===== src/rtl/pmem_arbiter_pkg.sv =====
// Purpose: shared LC-3b memory types plus the pmem arbiter state encoding.
// Latency: n/a (types, constants and one helper only).
// Backpressure: n/a.
package pmem_arbiter_pkg;

    typedef logic [15:0]  lc3b_word;
    typedef logic [127:0] lc3b_c_block;

    // Arbiter FSM states, exported so benches can compare against them.
    typedef enum logic [1:0] {
        IDLE   = 2'd0,
        I_BUSY = 2'd1,
        D_BUSY = 2'd2
    } pmem_arb_state_t;

    // Which cache owned the most recent grant (round-robin pointer).
    typedef enum logic {
        GRANT_I = 1'b0,
        GRANT_D = 1'b1
    } pmem_arb_owner_t;

    // One line is 16 bytes, so the low nibble of a line address is always zero.
    localparam lc3b_word LINE_MASK = 16'hFFF0;

    function automatic lc3b_word line_align(input lc3b_word addr);
        return addr & LINE_MASK;
    endfunction

endpackage


===== src/rtl/pmem_arbiter_if.sv =====
// Purpose: bundles both cache line ports and the physical-memory port.
// Latency: n/a (wires only).
// Backpressure: level requests held by each cache until its own resp pulse.
// Ports: icache_* / dcache_* cache side, pmem_* physical-memory side.
//   slave  = arbiter view (requests in, memory strobes out).
//   master = environment view (caches and memory model).
interface pmem_arbiter_if;
    import pmem_arbiter_pkg::*;

    logic        icache_pmem_read;
    lc3b_word    icache_pmem_address;
    lc3b_c_block icache_pmem_rdata;
    logic        icache_pmem_resp;

    logic        dcache_pmem_read;
    logic        dcache_pmem_write;
    lc3b_word    dcache_pmem_address;
    lc3b_c_block dcache_pmem_wdata;
    lc3b_c_block dcache_pmem_rdata;
    logic        dcache_pmem_resp;

    logic        pmem_read;
    logic        pmem_write;
    lc3b_word    pmem_address;
    lc3b_c_block pmem_wdata;
    lc3b_c_block pmem_rdata;
    logic        pmem_resp;

    modport slave (
        input  icache_pmem_read, icache_pmem_address,
        output icache_pmem_rdata, icache_pmem_resp,
        input  dcache_pmem_read, dcache_pmem_write, dcache_pmem_address, dcache_pmem_wdata,
        output dcache_pmem_rdata, dcache_pmem_resp,
        output pmem_read, pmem_write, pmem_address, pmem_wdata,
        input  pmem_rdata, pmem_resp
    );

    modport master (
        output icache_pmem_read, icache_pmem_address,
        input  icache_pmem_rdata, icache_pmem_resp,
        output dcache_pmem_read, dcache_pmem_write, dcache_pmem_address, dcache_pmem_wdata,
        input  dcache_pmem_rdata, dcache_pmem_resp,
        input  pmem_read, pmem_write, pmem_address, pmem_wdata,
        output pmem_rdata, pmem_resp
    );

endinterface


===== src/rtl/pmem_arbiter_sat_counter.sv =====
// Purpose: saturating up-counter for contention statistics.
// Latency: count reflects inc one cycle later.
// Backpressure: none; holds at all-ones instead of wrapping.
// Ports: clk, rst_n (async active-low), inc, count.
module sat_counter #(
    parameter int width = 16
) (
    input  logic             clk,
    input  logic             rst_n,
    input  logic             inc,
    output logic [width-1:0] count
);

    localparam logic [width-1:0] ONE = {{(width-1){1'b0}}, 1'b1};

    logic [width-1:0] count_q;
    logic [width-1:0] count_d;

    always_comb begin
        count_d = count_q;
        if (inc && (count_q != {width{1'b1}})) begin
            count_d = count_q + ONE;
        end
    end

    always_ff @(posedge clk or negedge rst_n) begin
        if (!rst_n) begin
            count_q <= '0;
        end else begin
            count_q <= count_d;
        end
    end

    assign count = count_q;

endmodule


===== src/rtl/pmem_arbiter.sv =====
// Purpose: round-robin share of one physical-memory port between icache and dcache.
// Latency: grant registered (request in IDLE -> strobe next cycle); resp/rdata combinational.
// Backpressure: loser waits with request held; one IDLE cycle between every transaction.
// Ports: clk, rst_n, bus (pmem_arbiter_if.slave), icache/dcache_wait_count (saturating).
module pmem_arbiter
    import pmem_arbiter_pkg::*;
#(
    parameter int CNT_WIDTH = 16
) (
    input  logic                 clk,
    input  logic                 rst_n,
    pmem_arbiter_if.slave        bus,
    output logic [CNT_WIDTH-1:0] icache_wait_count,
    output logic [CNT_WIDTH-1:0] dcache_wait_count
);

    pmem_arb_state_t state_q, state_d;
    pmem_arb_owner_t last_grant_q, last_grant_d;
    lc3b_word        addr_q, addr_d;
    lc3b_c_block     wdata_q, wdata_d;
    logic            write_q, write_d;

    logic i_req;
    logic d_req;
    logic grant_i;
    logic grant_d;
    logic busy;

    assign i_req = bus.icache_pmem_read;
    assign d_req = bus.dcache_pmem_read | bus.dcache_pmem_write;
    assign busy  = (state_q == I_BUSY) || (state_q == D_BUSY);

    always_comb begin
        state_d      = state_q;
        last_grant_d = last_grant_q;
        addr_d       = addr_q;
        wdata_d      = wdata_q;
        write_d      = write_q;
        grant_i      = 1'b0;
        grant_d      = 1'b0;

        case (state_q)
            IDLE: begin
                // On a tie the cache that did not win last time goes first.
                if (d_req && (!i_req || (last_grant_q == GRANT_I))) begin
                    grant_d = 1'b1;
                end else if (i_req) begin
                    grant_i = 1'b1;
                end
            end
            I_BUSY, D_BUSY: begin
                // Always return to IDLE so the strobes drop between transactions.
                if (bus.pmem_resp) begin
                    state_d = IDLE;
                end
            end
            default: state_d = IDLE;
        endcase

        if (grant_d) begin
            state_d      = D_BUSY;
            last_grant_d = GRANT_D;
            addr_d       = line_align(bus.dcache_pmem_address);
            wdata_d      = bus.dcache_pmem_wdata;
            // Read and write together is a write-back.
            write_d      = bus.dcache_pmem_write;
        end else if (grant_i) begin
            state_d      = I_BUSY;
            last_grant_d = GRANT_I;
            addr_d       = line_align(bus.icache_pmem_address);
            write_d      = 1'b0;
        end
    end

    always_ff @(posedge clk or negedge rst_n) begin
        if (!rst_n) begin
            state_q      <= IDLE;
            last_grant_q <= GRANT_I;
            addr_q       <= '0;
            wdata_q      <= '0;
            write_q      <= 1'b0;
        end else begin
            state_q      <= state_d;
            last_grant_q <= last_grant_d;
            addr_q       <= addr_d;
            wdata_q      <= wdata_d;
            write_q      <= write_d;
        end
    end

    // Memory side: strobes only while BUSY, from the op latched at grant.
    assign bus.pmem_read    = busy & ~write_q;
    assign bus.pmem_write   = busy & write_q;
    assign bus.pmem_address = addr_q;
    assign bus.pmem_wdata   = wdata_q;

    // Return path steered to the owner only; the idle side sees zeros.
    assign bus.icache_pmem_resp  = (state_q == I_BUSY) & bus.pmem_resp;
    assign bus.dcache_pmem_resp  = (state_q == D_BUSY) & bus.pmem_resp;
    assign bus.icache_pmem_rdata = (state_q == I_BUSY) ? bus.pmem_rdata : '0;
    assign bus.dcache_pmem_rdata = (state_q == D_BUSY) ? bus.pmem_rdata : '0;

    // A requester is waiting whenever it asks and is not the current owner,
    // including the IDLE cycle in which it is being granted.
    sat_counter #(.width(CNT_WIDTH)) u_icache_wait (
        .clk   (clk),
        .rst_n (rst_n),
        .inc   (i_req && (state_q != I_BUSY)),
        .count (icache_wait_count)
    );

    sat_counter #(.width(CNT_WIDTH)) u_dcache_wait (
        .clk   (clk),
        .rst_n (rst_n),
        .inc   (d_req && (state_q != D_BUSY)),
        .count (dcache_wait_count)
    );

endmodule


===== src/flat_wrapper.sv =====
// flat-port wrapper written by rule: the top's interface ports become plain ports
module pmem_arbiter_flat import pmem_arbiter_pkg::*;
#(
    parameter int CNT_WIDTH = 16
)
  (clk, rst_n, icache_wait_count, dcache_wait_count, bus_icache_pmem_read, bus_icache_pmem_address, bus_icache_pmem_rdata, bus_icache_pmem_resp, bus_dcache_pmem_read, bus_dcache_pmem_write, bus_dcache_pmem_address, bus_dcache_pmem_wdata, bus_dcache_pmem_rdata, bus_dcache_pmem_resp, bus_pmem_read, bus_pmem_write, bus_pmem_address, bus_pmem_wdata, bus_pmem_rdata, bus_pmem_resp);
  pmem_arbiter_if bus_i ();
  input  logic clk;
  input  logic rst_n;
  output logic [CNT_WIDTH-1:0] icache_wait_count;
  output logic [CNT_WIDTH-1:0] dcache_wait_count;
  input wire logic [$bits(bus_i.icache_pmem_read)-1:0] bus_icache_pmem_read;
  input wire logic [$bits(bus_i.icache_pmem_address)-1:0] bus_icache_pmem_address;
  output wire logic [$bits(bus_i.icache_pmem_rdata)-1:0] bus_icache_pmem_rdata;
  output wire logic [$bits(bus_i.icache_pmem_resp)-1:0] bus_icache_pmem_resp;
  input wire logic [$bits(bus_i.dcache_pmem_read)-1:0] bus_dcache_pmem_read;
  input wire logic [$bits(bus_i.dcache_pmem_write)-1:0] bus_dcache_pmem_write;
  input wire logic [$bits(bus_i.dcache_pmem_address)-1:0] bus_dcache_pmem_address;
  input wire logic [$bits(bus_i.dcache_pmem_wdata)-1:0] bus_dcache_pmem_wdata;
  output wire logic [$bits(bus_i.dcache_pmem_rdata)-1:0] bus_dcache_pmem_rdata;
  output wire logic [$bits(bus_i.dcache_pmem_resp)-1:0] bus_dcache_pmem_resp;
  output wire logic [$bits(bus_i.pmem_read)-1:0] bus_pmem_read;
  output wire logic [$bits(bus_i.pmem_write)-1:0] bus_pmem_write;
  output wire logic [$bits(bus_i.pmem_address)-1:0] bus_pmem_address;
  output wire logic [$bits(bus_i.pmem_wdata)-1:0] bus_pmem_wdata;
  input wire logic [$bits(bus_i.pmem_rdata)-1:0] bus_pmem_rdata;
  input wire logic [$bits(bus_i.pmem_resp)-1:0] bus_pmem_resp;
  assign bus_i.icache_pmem_read = bus_icache_pmem_read;
  assign bus_i.icache_pmem_address = bus_icache_pmem_address;
  assign bus_icache_pmem_rdata = bus_i.icache_pmem_rdata;
  assign bus_icache_pmem_resp = bus_i.icache_pmem_resp;
  assign bus_i.dcache_pmem_read = bus_dcache_pmem_read;
  assign bus_i.dcache_pmem_write = bus_dcache_pmem_write;
  assign bus_i.dcache_pmem_address = bus_dcache_pmem_address;
  assign bus_i.dcache_pmem_wdata = bus_dcache_pmem_wdata;
  assign bus_dcache_pmem_rdata = bus_i.dcache_pmem_rdata;
  assign bus_dcache_pmem_resp = bus_i.dcache_pmem_resp;
  assign bus_pmem_read = bus_i.pmem_read;
  assign bus_pmem_write = bus_i.pmem_write;
  assign bus_pmem_address = bus_i.pmem_address;
  assign bus_pmem_wdata = bus_i.pmem_wdata;
  assign bus_i.pmem_rdata = bus_pmem_rdata;
  assign bus_i.pmem_resp = bus_pmem_resp;
  pmem_arbiter #(.CNT_WIDTH(CNT_WIDTH)) u_core (.clk(clk), .rst_n(rst_n), .bus(bus_i), .icache_wait_count(icache_wait_count), .dcache_wait_count(dcache_wait_count));
endmodule

===== config.mk =====
export PLATFORM = ihp-sg13g2
export DESIGN_NAME = pmem_arbiter_flat
export DESIGN_NICKNAME = d
export VERILOG_FILES = /design/src/rtl/pmem_arbiter_pkg.sv /design/src/rtl/pmem_arbiter_if.sv /design/src/rtl/pmem_arbiter_sat_counter.sv /design/src/rtl/pmem_arbiter.sv /design/src/flat_wrapper.sv
export SDC_FILE = /design/constraint.sdc
export NUM_CORES = 1
export LEC_CHECK = 0
export BUFFER_PORTS_ARGS = -buffer_cell sg13g2_buf_2
export CAP_MARGIN = 40
export CORE_AREA = 18 18 234 237
export DETAILED_ROUTE_END_ITERATION = 10
export DIE_AREA = 0 0 252 255
export PLACE_DENSITY = 0.7
export SYNTH_ARGS = -nofsm -noshare
export SYNTH_HDL_FRONTEND = slang
export SYNTH_SLANG_ARGS = --single-unit

===== constraint.sdc =====
create_clock -name clk -period 1.4 [get_ports clk]
set_clock_uncertainty 0.15 [all_clocks]
set_input_delay 0.21 -clock clk [delete_from_list [all_inputs] [get_ports clk]]
set_output_delay 0.21 -clock clk [all_outputs]
set_load 0.05 [all_outputs]

# Yosys cells after proc, flatten, opt, wreduce, memory -nomap -nowiden
# Index checks and enable logic that the tools add are counted.
# word_totals
register_bits,180
input_bits,294
output_inout_bits,436
elab_cells,52
# classes
addsub,2
eq_ne,8
muxes,16
n_bitwise,7
reduce_logical,12
# ops
operator,n
two-way mux 128 bit,2
"adder 16 x 1 -> 16 bit, second input constant",2
two-way mux 16 bit,2
"!= test 16 bit, second input constant",2
two-way mux 1 bit,8
two-way mux 2 bit,3
logical AND 1 bit,5
AND 1 bit,4
"!= test 4 x 2 -> 1 bit, second input constant",1
case mux 2 bit (2 select lines),1
"!= test 3 x 1 -> 1 bit, second input constant",1
"== test 2 x 1 -> 1 bit, second input constant",1
"== test 2 bit, second input constant",1
logical NOT 2 bit,1
logical OR 1 bit,2
"!= test 2 x 1 -> 1 bit, second input constant",1
"!= test 2 bit, second input constant",1
inverter 1 bit,2
AND reduction 2 bit,1
nonzero test 2 bit,1
OR reduction 2 bit,1
logical NOT 1 bit,1
bitwise OR 1 bit,1

# Logic depth before layout (Yosys ltp)
# Gate-level depths: netlist of the first run.
# depth
word_depth,7
ltp_mapped,8
mapped_depth_nobuf,5

# Hierarchy
# A second synthesis of the first run with hierarchy kept.
# unflattened
hier_cells,781
hier_area_um2,15890.0
# modules_own_cells
mod,instances,cells_each,area_each_um2,seq_area_each_um2
pmem_arbiter,1,645,13248.3,7054.4
sat_counter,2,68,1320.8,783.8

# Least setup slack after synthesis of the first run
# OpenSTA, ideal clock, no wires.
# synth_timing
path_kind,flip-flop to flip-flop
start,reg u_core.u_dcache_wait.count_q[4] (netlist: u_core.u_dcache_wait.count[4])
end,reg u_core.u_dcache_wait.count_q[14] (netlist: u_core.u_dcache_wait.count[14])
setup_ns,0.122
t_arrival_ns,1.181
required_ns,1.128
slack_ns,-0.053
path_stages_with_launch,7
path_buffers,1
synth_period_minus_slack_ns,1.453
path_cell_list,dfrbpq_1 -> nand4_1 -> nor4_2 -> and2_1 -> buf_8 -> nand3_1 -> mux2_1
# synth_via
elab_chain_cells,2
word_cells_on_any_way,3
cone_classes,add/sub: 1; eq/ne: 1; reduce/logical: 1
# synth_lines
item,line,text
from (decl),pmem_arbiter_sat_counter.sv:16,logic [width-1:0] count_q;
from (signal assigned),pmem_arbiter_sat_counter.sv:30,count_q <= count_d;
"parallel branches: the longest is 2 deep, another holds adder 16 x 1 -> 16 bit",n/a,
# Parallel ways; which one is timed is not known.
# A chain may end at the register's enable or synchronous reset.

# Worst setup path in the final report of the first run
# layout_timing
start,reg u_core.state_q[1]
end,out bus_icache_pmem_rdata[20]
# layout_via
elab_chain_cells,2
# layout_lines
item,line,text
from (decl),pmem_arbiter.sv:17,"pmem_arb_state_t state_q, state_d;"
from (signal assigned),pmem_arbiter.sv:83,state_q <= state_d;
== test 2 x 1 -> 1 bit,pmem_arbiter.sv:100,assign bus.icache_pmem_rdata = (state_q == I_BUSY) ? bus.pmem_rdata : '0;
two-way mux 128 bit,pmem_arbiter.sv:100,
to (decl),flat_wrapper.sv:14,output wire logic [$bits(bus_i.icache_pmem_rdata)-1:0] bus_icache_pmem_rdata;
# No other way between the ends.

==> impl_metrics.tcl, run 1 <==
set metrics [dict create \
    run_status "complete, but fails checks" \
    violations "max-fanout violations, negative setup slack" \
    post_synth_inst_count 795 \
    finalWorstPathRequiredPeriod_ns 1.629 \
    chipHeight_um 255 \
    cp_capture_type "output port" \
    synth.lib_cells_used.distinct 32 \
    drc_errors 0 \
    pwr_density_cell_mw_per_mm2 1116 \
    grt.total_usage_pct 15.03 \
    globalplace.congestion 0.7065 \
    grt-ovfl-total 0 \
    tapcell_cnt 0 \
    totalWireLength_um 81120 \
    max-clock-path-buffers 3 \
    core_mm2 0.04644 \
    critPathArrivalTime_ns 1.27 \
    antenna_found_initial 0 \
    clock.fmax_mhz 614.0 \
    yosys_register_bits 176 \
    post_place_instance_area_mm2 0.02315 \
    min_path_type "in -> async" \
    share_comb_of_total_power_pct 55.6 \
    port-buffer-count 717 \
    final-setup-viol-count 262 \
    timing.max_cap.violations 0 \
    crit_required_ns 1.04 \
    crit_path_kind "reg -> out" \
    die_x_um 252 \
    cellInternalPower_mw 22.51 \
    via_density 6.057 \
    antenna_cells_inserted 0 \
    place_ws_ns -0.07738 \
    seq_area_frac_synth_pct 55.37 \
    first_iter_violations 1067 \
    crit_path_max_fanout 8 \
    floorplan.initialDensity_pct 33.53 \
    syn-mean-instance-area_um2 19.59 \
    rsz_0062_raised_after_global_routing "yes" \
    cts_sinks 176 \
    htreeDepth 5 \
    netlist_area_mm2 0.01557 \
    synthToLayoutAreaGrowth_pct 110.4 \
    power.net_switching_mw 14.04 \
    via_count_of_the_first_global_routing_pass 10740 \
    sw_frac_of_total_pct 38.42 \
    fanout_violations 1 \
    crit_path_launch_type "flip-flop" \
    final_std_cell_area_no_fill_mm2 0.03276 \
    fillers 1738 \
    layout_worst_path_cycle_share_pct 116.3 \
    wire_length_of_the_first_global_routing_pass_um 104700 \
    fin_nets 2128 \
    final_critical_path_setup_slack_ns -0.2286 \
    route.antenna.remaining_nets 0 \
    wl_per_cell_um 43.90 \
    power.share.clock_pct 14.3 \
    cts_root_buffer "buf_8" \
    relSlewSlack_pct 90.00 \
    seq_power_share_pct 30.1 \
    grt_max_degree 17 \
    synth_warnings 1 \
    vdd_drop_max_mv 18.00 \
    timing_hold_violations_final 0 \
    worstSkewPairLatency_ns 0.37 \
    total_leakage_power_nw 1385 \
    clkTransAtPathRegs_ns 0.03 \
    cts_tree "built" \
    placement_rows 57 \
    route.vias.total 11190 \
    finalSetupTns_ns -42.99 \
    dieArea_mm2 0.06426 \
    pin_count 730 \
    worst_pin_slew_ns 0.2508 \
    max_transition_viols_final 0 \
    dp_hpwl_um 50600 \
    cts_made_buffers 49 \
    final_layout_size_suffix_gt1_share_pct 53.95 \
    first_pass_iters 5 \
]
Yosys cell counts (all sizes together):
| cell type | n | area [um2] |
|---|---|---|
| inv | 6 | 32.66 |
| nand3 | 9 | 81.65 |
| nand2b | 10 | 90.72 |
| a21oi | 17 | 159.7 |
| and3 | 2 | 25.40 |
| nor4 | 3 | 43.55 |
| and2 | 266 | 2413 |
| nor3 | 12 | 137.9 |
| mux2 | 139 | 2522 |
| nand4 | 9 | 97.98 |
| xor2 | 3 | 43.55 |
| xnor2 | 7 | 101.6 |
| or2 | 1 | 9.072 |
| or4 | 2 | 29.03 |
| or3 | 1 | 12.70 |
| o21ai | 17 | 154.2 |
| tielo | 1 | 7.258 |
| buf | 60 | 542.5 |
| nor2b | 5 | 48.99 |
| a21o | 2 | 25.40 |
| and4 | 3 | 43.55 |
| nand2 | 18 | 130.6 |
| dfrbpq | 176 | 8622 |
| nor2 | 26 | 196.0 |
what timing repair did:
item,in CTS,in global routing
setup buffers,21,23
hold buffers,155,0
pin swaps,132,92
hold endpoints to repair,144,0
resized for setup,605,153
setup endpoints to repair,260,372
cells by family after synthesis:
kind of cell              share of synthesized area, %
buffers and inverters                            3.694
AOI/OAI and AO/OA                                2.179
and+or+nand+nor                                  21.58
DFF                                              55.37
other                                          0.04661
xor gates and xnor gates                        0.9322
muxes                                            16.20
area by class of cell:
class	instances	area, um2	area share [%]
multi-input cells	552	6577	20.08
flip-flops and latches	176	8644	26.39
clock inverters	16	87.09	0.2659
tie cells	4	29.03	0.08862
repair buffers	1045	15880	48.49
clock buffers	49	1504	4.592
inverters	6	32.66	0.09970
registers in the layout, indices dropped and copies added (netlist names):
signal                      cells
u_core.state_q                  2
u_core.write_q                  1
u_core.u_icache_wait.count     16
u_core.u_dcache_wait.count     16
u_core.bus.pmem_wdata         128
u_core.last_grant_q             1
u_core.bus.pmem_address        12
metal layers:
layer	GRT usage [%]	routed length, um	vias up
Metal5	0	43	-
Metal4	1.547	6701	6
Metal3	21.91	32350	716
Metal2	38.80	42030	5617
Metal1	-	-	4855
power groups by stage:
stage / Sequential (mW) / Clock, mW / Combinational, mW
floorplan: 14.3 / 0 / 6.27
global placement: 10.8 / 0 / 14.9
detailed placement: 10.8 / 0 / 15.0
CTS: 10.8 / 5.14 / 18.7
global route: 11.2 / 5.46 / 20.9
finish: 11.0 / 5.21 / 20.3
worst max-delay path, stage by stage (launching register included):
cell      delay, ns
dfrbpq_2       0.18
buf_2          0.08
nor2b_2        0.07
buf_8          0.12
buf_16         0.10
buf_16         0.07
buf_2          0.07
and2_2         0.11
buf_8          0.09
layout by cell type, fill, tap and decap left out, types with 3 or more instances in the layout:
cell type      synthesis  routed
a21oi_1               16      15
and2_1               266     170
and2_2                 0      96
and4_1                 3       3
buf_1                 35      67
buf_16                 0      43
buf_2                 17     484
buf_4                  6      12
buf_8                  2     333
dfrbpq_1             176     164
dfrbpq_2               0      12
dlygate4sd3_1          0     155
inv_1                  6      22
mux2_1               139     139
nand2_1               18      18
nand2b_1              10       9
nand3_1                9       9
nand4_1                9       9
nor2_1                24      24
nor2b_2                1       4
nor3_1                 8       8
nor3_2                 4       4
o21ai_1               17      17
tielo                  1       4
xnor2_1                7       7
xor2_1                 3       3
final timing paths:
| kind | from | to | slack, ns | cells after the start |
|---|---|---|---|---|
| max | u_core.state_q[1] | bus_icache_pmem_rdata[20] | -0.23 | 8 |
| min | rst_n | u_core.bus.pmem_address[13] | 0.06 | 2 |
| max reg2reg | u_core.state_q[1] | u_core.bus.pmem_address[6] | -0.02 | 9 |
| min reg2reg | u_core.u_icache_wait.count[6] | u_core.u_icache_wait.count[6] | 0.14 | 1 |
| max in group asynchronous | rst_n | u_core.u_icache_wait.count[14] | 0.70 | 3 |
| min in group clk | u_core.u_icache_wait.count[6] | u_core.u_icache_wait.count[6] | 0.14 | 1 |
metrics by stage:
step | std cells | total power [mW] | utilization, % | hold slack, ns
detailed placement | 1595 | 25.89 | 49.85 | 0.1358
global route | 1848 | 37.50 | 70.54 | 0.06012
global placement | 1592 | 25.73 | 49.80 | 0.1288
CTS | 1834 | 34.64 | 68.48 | 0.06170
floorplan | 798 | 20.58 | - | 0.1279
finish | 1848 | 36.55 | 70.54 | 0.05868
Note: power is estimated with default switching activity, not from simulation.
==> run 2, diff against run 1 <==
Settings changed: PLACE_DENSITY 0.7 to 0.76.
==> impl_metrics.tcl, run 2 (synthesized netlist as in run 1, its figures left out) <==
set metrics [dict create \
    most_common_library_cell_in_the_layout_ignoring_fill_and_taps "buf_2" \
    htreeDepth 5 \
    share_comb_of_total_power_pct 55.5 \
    violations "max-fanout violations, negative setup slack" \
    critPathArrivalTime_ns 1.31 \
    seq_power_share_pct 30.1 \
    min_path_type "in -> reg" \
    final_std_cell_area_no_fill_mm2 0.03283 \
    run_status "complete, but fails checks" \
    cellInternalPower_mw 22.44 \
    max-clock-path-buffers 3 \
    drc_errors 0 \
    crit_path_max_fanout 7 \
    finalWorstPathRequiredPeriod_ns 1.673 \
    layout_worst_path_cycle_share_pct 119.5 \
    clock.fmax_mhz 597.9 \
    vdd_drop_max_mv 12.95 \
    pin_count 730 \
    critPathMaxStageDelay_ns 0.19 \
    placement_rows 57 \
    post_place_instance_area_mm2 0.02332 \
    grt_util_metal4_pct 2.971 \
    grt_max_degree 17 \
    route.antenna.remaining_nets 0 \
    dp_cells 1613 \
    antenna_found_initial 0 \
    power.share.clock_pct 14.3 \
    relSlewSlack_pct 89.43 \
    rsz_0062_raised_after_global_routing "yes" \
    groute.layer.metal3.usage_pct 21.03 \
    final_layout_size_suffix_gt1_share_pct 53.30 \
    grt.metal2_usage_pct 38.04 \
    globalplace.congestion 0.7056 \
    total_leakage_power_nw 1394 \
    cts_root_buffer "buf_8" \
    finalSetupTns_ns -49.88 \
    crit_path_launch_type "flip-flop" \
    via_count_of_the_first_global_routing_pass 10860 \
    cts_made_buffers 49 \
    max_transition_viols_final 0 \
    via_density 6.239 \
    register_to_register_path_setup_slack_ns -0.02 \
    fanout_violations 1 \
    clkTransAtPathRegs_ns 0.03 \
    synthToLayoutAreaGrowth_pct 110.8 \
    cp_capture_type "output port" \
    crit_end "bus_icache_pmem_rdata[113]" \
    crit_path_cell_trace "buf_8 > nor2b_2 > buf_8 > buf_16 > buf_16 > buf_16 > and2_1 > buf_8" \
    wl_per_cell_um 45.81 \
    chipHeight_um 255 \
    route.vias.total 11610 \
    first_iter_violations 1044 \
    reg2reg_from "u_core.state_q[1]" \
    wire_length_of_the_first_global_routing_pass_um 104500 \
    antenna_cells_inserted 0 \
    cts_sinks 176 \
    r2r_path_end "u_core.u_dcache_wait.count[15]" \
    tapcell_cnt 0 \
    timing.max_cap.violations 0 \
    power.net_switching_mw 14.43 \
    final_critical_path_setup_slack_ns -0.2726 \
    first_pass_iters 5 \
    die_x_um 252 \
    timing_hold_violations_final 0 \
    grt.total_usage_pct 14.94 \
    flip_flop_count_of_the_largest_register_all_copies_and_words_added 128 \
    critical-path-slowest-cell "dfrbpq_2" \
    worstSkewPairLatency_ns 0.38 \
    top_usage_layer "Metal2" \
    final_cell_mix "485 x buf_2, 338 x buf_8, 180 x and2_1" \
    core_mm2 0.04644 \
    source_of_the_critical_timing_path "u_core.state_q[1]" \
    grt-ovfl-total 0 \
    final-setup-viol-count 262 \
    fillers 1640 \
    floorplan.initialDensity_pct 33.53 \
    crit_path_kind "reg -> out" \
    layoutNonFillerInstCount 1861 \
    crit_required_ns 1.04 \
    worst-r2r-cell-count 9 \
    cts_tree "built" \
    dieArea_mm2 0.06426 \
    worst_pin_slew_ns 0.2649 \
    fin_nets 2141 \
    totalWireLength_um 85260 \
    port-buffer-count 717 \
    dp_hpwl_um 50880 \
    pwr_density_cell_mw_per_mm2 1123 \
    sw_frac_of_total_pct 39.13 \
]
run 2: cell count changes in the layout (fill, tap and decap cells not counted), sizes merged:
cell	change
dlygate4sd3	+1
buf	+12
run 2: metrics by stage:
step | utilization (%) | total power, mW | setup slack (ns) | hold WS, ns
floorplan | - | 20.58 | -0.003452 | 0.1279
global placement | 50.15 | 25.91 | -0.08374 | 0.1304
detailed placement | 50.21 | 26.14 | -0.1640 | 0.1326
CTS | 65.91 | 33.92 | -0.2572 | 0.1060
global route | 70.69 | 37.77 | -0.3912 | 0.1091
finish | 70.69 | 36.87 | -0.2726 | 0.1081
run 2: worst max-delay path: cells and delay by family (launching register included):
family / cells / cell delay [ns]
buffers and inverters: 6 / 0.55
DFF: 1 / 0.19
and+or+nand+nor: 2 / 0.19
run 2: repair_timing:
item,4_1_cts,5_1_grt
endpoints found under the setup margin,325,402
hold buffers,156,0
hold endpoints to repair,146,0
gates resized for setup,448,297
pin swaps,90,69
setup buffers,5,25
run 2: worst min-delay path by stage:
stage                     cells after the start                     startpoint                             to  slack [ns]
after detailed placement                      1  u_core.u_dcache_wait.count[8]  u_core.u_dcache_wait.count[8]        0.13
after global placement                        1  u_core.u_dcache_wait.count[8]  u_core.u_dcache_wait.count[8]        0.13
after global routing                          5           bus_icache_pmem_read              u_core.state_q[1]        0.11
after CTS                                     5           bus_icache_pmem_read              u_core.state_q[1]        0.11
final                                         5           bus_icache_pmem_read              u_core.state_q[1]        0.11
after floorplan                               2                 u_core.write_q                 u_core.write_q        0.13
run 2: cell type report:
type,instances,area (um2),share of cell area (%)
Clock buffer,49,1504,4.582
Clock inverter,16,87.09,0.2653
Inverter,6,32.66,0.09949
Multi-Input combinational cell,552,6559,19.98
Sequential cell,176,8644,26.33
Tie cell,4,29.03,0.08844
Timing Repair Buffer,1058,15970,48.65
run 2: routing by layer:
| metal | part of all wire, % | routed length, um |
|---|---|---|
| Metal2 | 50 | 43020 |
| Metal5 | 0.56 | 481 |
| Metal4 | 11 | 9383 |
| Metal3 | 38 | 32370 |
run 2: power by group through the flow:
stage / logic, mW / clock network (mW) / registers (mW)
finish: 20.5 / 5.29 / 11.1
global route: 21.0 / 5.52 / 11.3
CTS: 17.8 / 5.21 / 10.9
detailed placement: 15.2 / 0 / 10.9
global placement: 15.0 / 0 / 10.9
floorplan: 6.27 / 0 / 14.3
==> run 3, diff against run 2 <==
Settings changed: GPL_TIMING_DRIVEN from default to 0.
==> impl_metrics.tcl, run 3 (synthesized netlist as in run 1, its figures left out) <==
set metrics [dict create \
    die_x_um 252 \
    core_mm2 0.04644 \
    crit_required_ns 1.04 \
    globalplace.congestion 0.7165 \
    tapcell_cnt 0 \
    grt_max_degree 17 \
    fin_nets 2136 \
    fanout_violations 1 \
    flip_flop_count_of_the_largest_register_all_copies_and_words_added 128 \
    first_iter_violations 1168 \
    finalWorstPathRequiredPeriod_ns 1.688 \
    post_place_instance_area_mm2 0.02268 \
    source_of_the_critical_timing_path "u_core.state_q[1]" \
    critPathMaxStageDelay_ns 0.18 \
    relSlewSlack_pct 88.90 \
    hp-start "bus_dcache_pmem_read" \
    wire_length_of_the_first_global_routing_pass_um 112600 \
    timing.max_cap.violations 0 \
    worst_pin_slew_ns 0.2782 \
    drc_errors 0 \
    final_critical_path_setup_slack_ns -0.2878 \
    crit_path_launch_type "flip-flop" \
    timing_hold_violations_final 0 \
    route.vias.total 11710 \
    rsz_0062_raised_after_global_routing "yes" \
    crit_path_max_fanout 8 \
    report.power.total_mw 38.68 \
    worst_path_most_repeated_cell "buf_8" \
    min_path_type "in -> reg" \
    chipHeight_um 255 \
    final_cell_mix "472 x buf_2, 333 x buf_8, 164 x dfrbpq_1" \
    antenna_found_initial 0 \
    synthToLayoutAreaGrowth_pct 118.0 \
    worstSkewPairLatency_ns 0.38 \
    layout_worst_path_cycle_share_pct 120.6 \
    htreeDepth 5 \
    cts_made_buffers 49 \
    run_status "complete, but fails checks" \
    place_ws_ns -0.7616 \
    final_layout_size_suffix_gt1_share_pct 55.66 \
    max-clock-path-buffers 3 \
    grt-ovfl-total 0 \
    post-route-util_pct 73.12 \
    via_count_of_the_first_global_routing_pass 11080 \
    max_transition_viols_final 0 \
    placement_rows 57 \
    cts_root_buffer "buf_8" \
    critPathArrivalTime_ns 1.33 \
    antenna_cells_inserted 0 \
    clkTransAtPathRegs_ns 0.03 \
    cts_tree "built" \
    worst_hold_slack_ns 0.05423 \
    total_leakage_power_nw 1362 \
    grt.total_usage_pct 16.21 \
    crit_path_cell_trace "buf_2 > nor2b_2 > buf_8 > buf_16 > buf_16 > buf_8 > buf_8 > and2_2 > buf_8" \
    clock.fmax_mhz 592.5 \
    fillers 1595 \
    final-setup-viol-count 306 \
    cts_sinks 176 \
    final_std_cell_area_no_fill_mm2 0.03395 \
    vdd_drop_max_mv 12.59 \
    wl_per_cell_um 47.66 \
    critical-path-slowest-cell "dfrbpq_2" \
    most_common_library_cell_in_the_layout_ignoring_fill_and_taps "buf_2" \
    pin_count 730 \
    first_pass_iters 5 \
    route.antenna.remaining_nets 0 \
    totalWireLength_um 88450 \
    crit_path_kind "reg -> out" \
    floorplan.initialDensity_pct 33.53 \
    cp_capture_type "output port" \
    port-buffer-count 717 \
    dp_hpwl_um 51780 \
    pwr_density_cell_mw_per_mm2 1139 \
    reg2reg_from "u_core.state_q[1]" \
    via_density 6.309 \
    register_to_register_path_setup_slack_ns -0.09 \
    r2r_path_end "u_core.u_dcache_wait.count[9]" \
    violations "max-fanout violations, negative setup slack" \
    crit_end "bus_icache_pmem_rdata[95]" \
    worst-r2r-cell-count 10 \
    dieArea_mm2 0.06426 \
]
run 3: cell types whose count changed in the layout (fill, tap and decap cells not counted), moves of 2 or more:
cell	previous run	this run
a21oi_1	15	13
a21oi_2	2	4
and2_1	180	150
and2_2	86	116
buf_1	74	62
buf_16	40	73
buf_2	485	472
buf_4	14	7
buf_8	338	333
nor2_1	24	22
nor2_2	2	4
run 3: timing repair:
| item | CTS | global route |
|---|---|---|
| pin swaps | 198 | 42 |
| cloned | 0 | 0 |
| setup buffers | 30 | 29 |
| setup endpoints to repair | 401 | 404 |
| hold buffers | 155 | 0 |
| hold endpoints to repair | 145 | 0 |
| resized for setup | 742 | 202 |
run 3: worst min-delay path by stage:
| stage | slack (ns) | endpoint | cells past startpoint |
|---|---|---|---|
| 3_3_place_gp | 0.13 | u_core.u_dcache_wait.count[8] | 1 |
| 6_report | 0.05 | u_core.u_dcache_wait.count[0] | 5 |
| 2_1_floorplan | 0.13 | u_core.write_q | 2 |
| 3_5_place_dp | 0.14 | u_core.u_icache_wait.count[5] | 1 |
| 4_1_cts | 0.05 | u_core.u_dcache_wait.count[0] | 5 |
| 5_1_grt | -0.0006 | u_core.u_dcache_wait.count[0] | 5 |
run 3: stage by stage:
step / TNS, ns / std cells
CTS: -78.06 / 1841
global route: -82.01 / 1856
floorplan: -0.003452 / 798
detailed placement: -126.76 / 1593
finish: -61.24 / 1856
global placement: -268.07 / 1515
run 3: layer usage:
layer	wire, um	global-route usage, %
Metal5	204	0.1379
Metal2	45050	41.86
Metal4	9046	3.093
Metal3	34150	22.41
run 3: area by class of cell:
class | count | area, um2 | share of cell area (%)
repair buffers | 1001 | 15570 | 45.84
tie cells | 4 | 29.03 | 0.08550
flip-flops and latches | 176 | 8644 | 25.46
inverters | 6 | 32.66 | 0.09619
plain buffers | 52 | 1461 | 4.302
clock buffers | 49 | 1504 | 4.430
clock inverters | 16 | 87.09 | 0.2565
multi-input cells | 552 | 6630 | 19.53
run 3: report_power, final:
| group | internal (mW) | switching [mW] |
|---|---|---|
| Sequential | 9.96 | 1.14 |
| Clock | 3.43 | 1.83 |
| Combinational | 10.4 | 11.9 |
run 3: critical path: cells and delay by family, from the launching register on:
kind	cells	cell delay [ns]
buffers and inverters	7	0.58
flip-flops	1	0.18
AND/OR/NAND/NOR	2	0.19
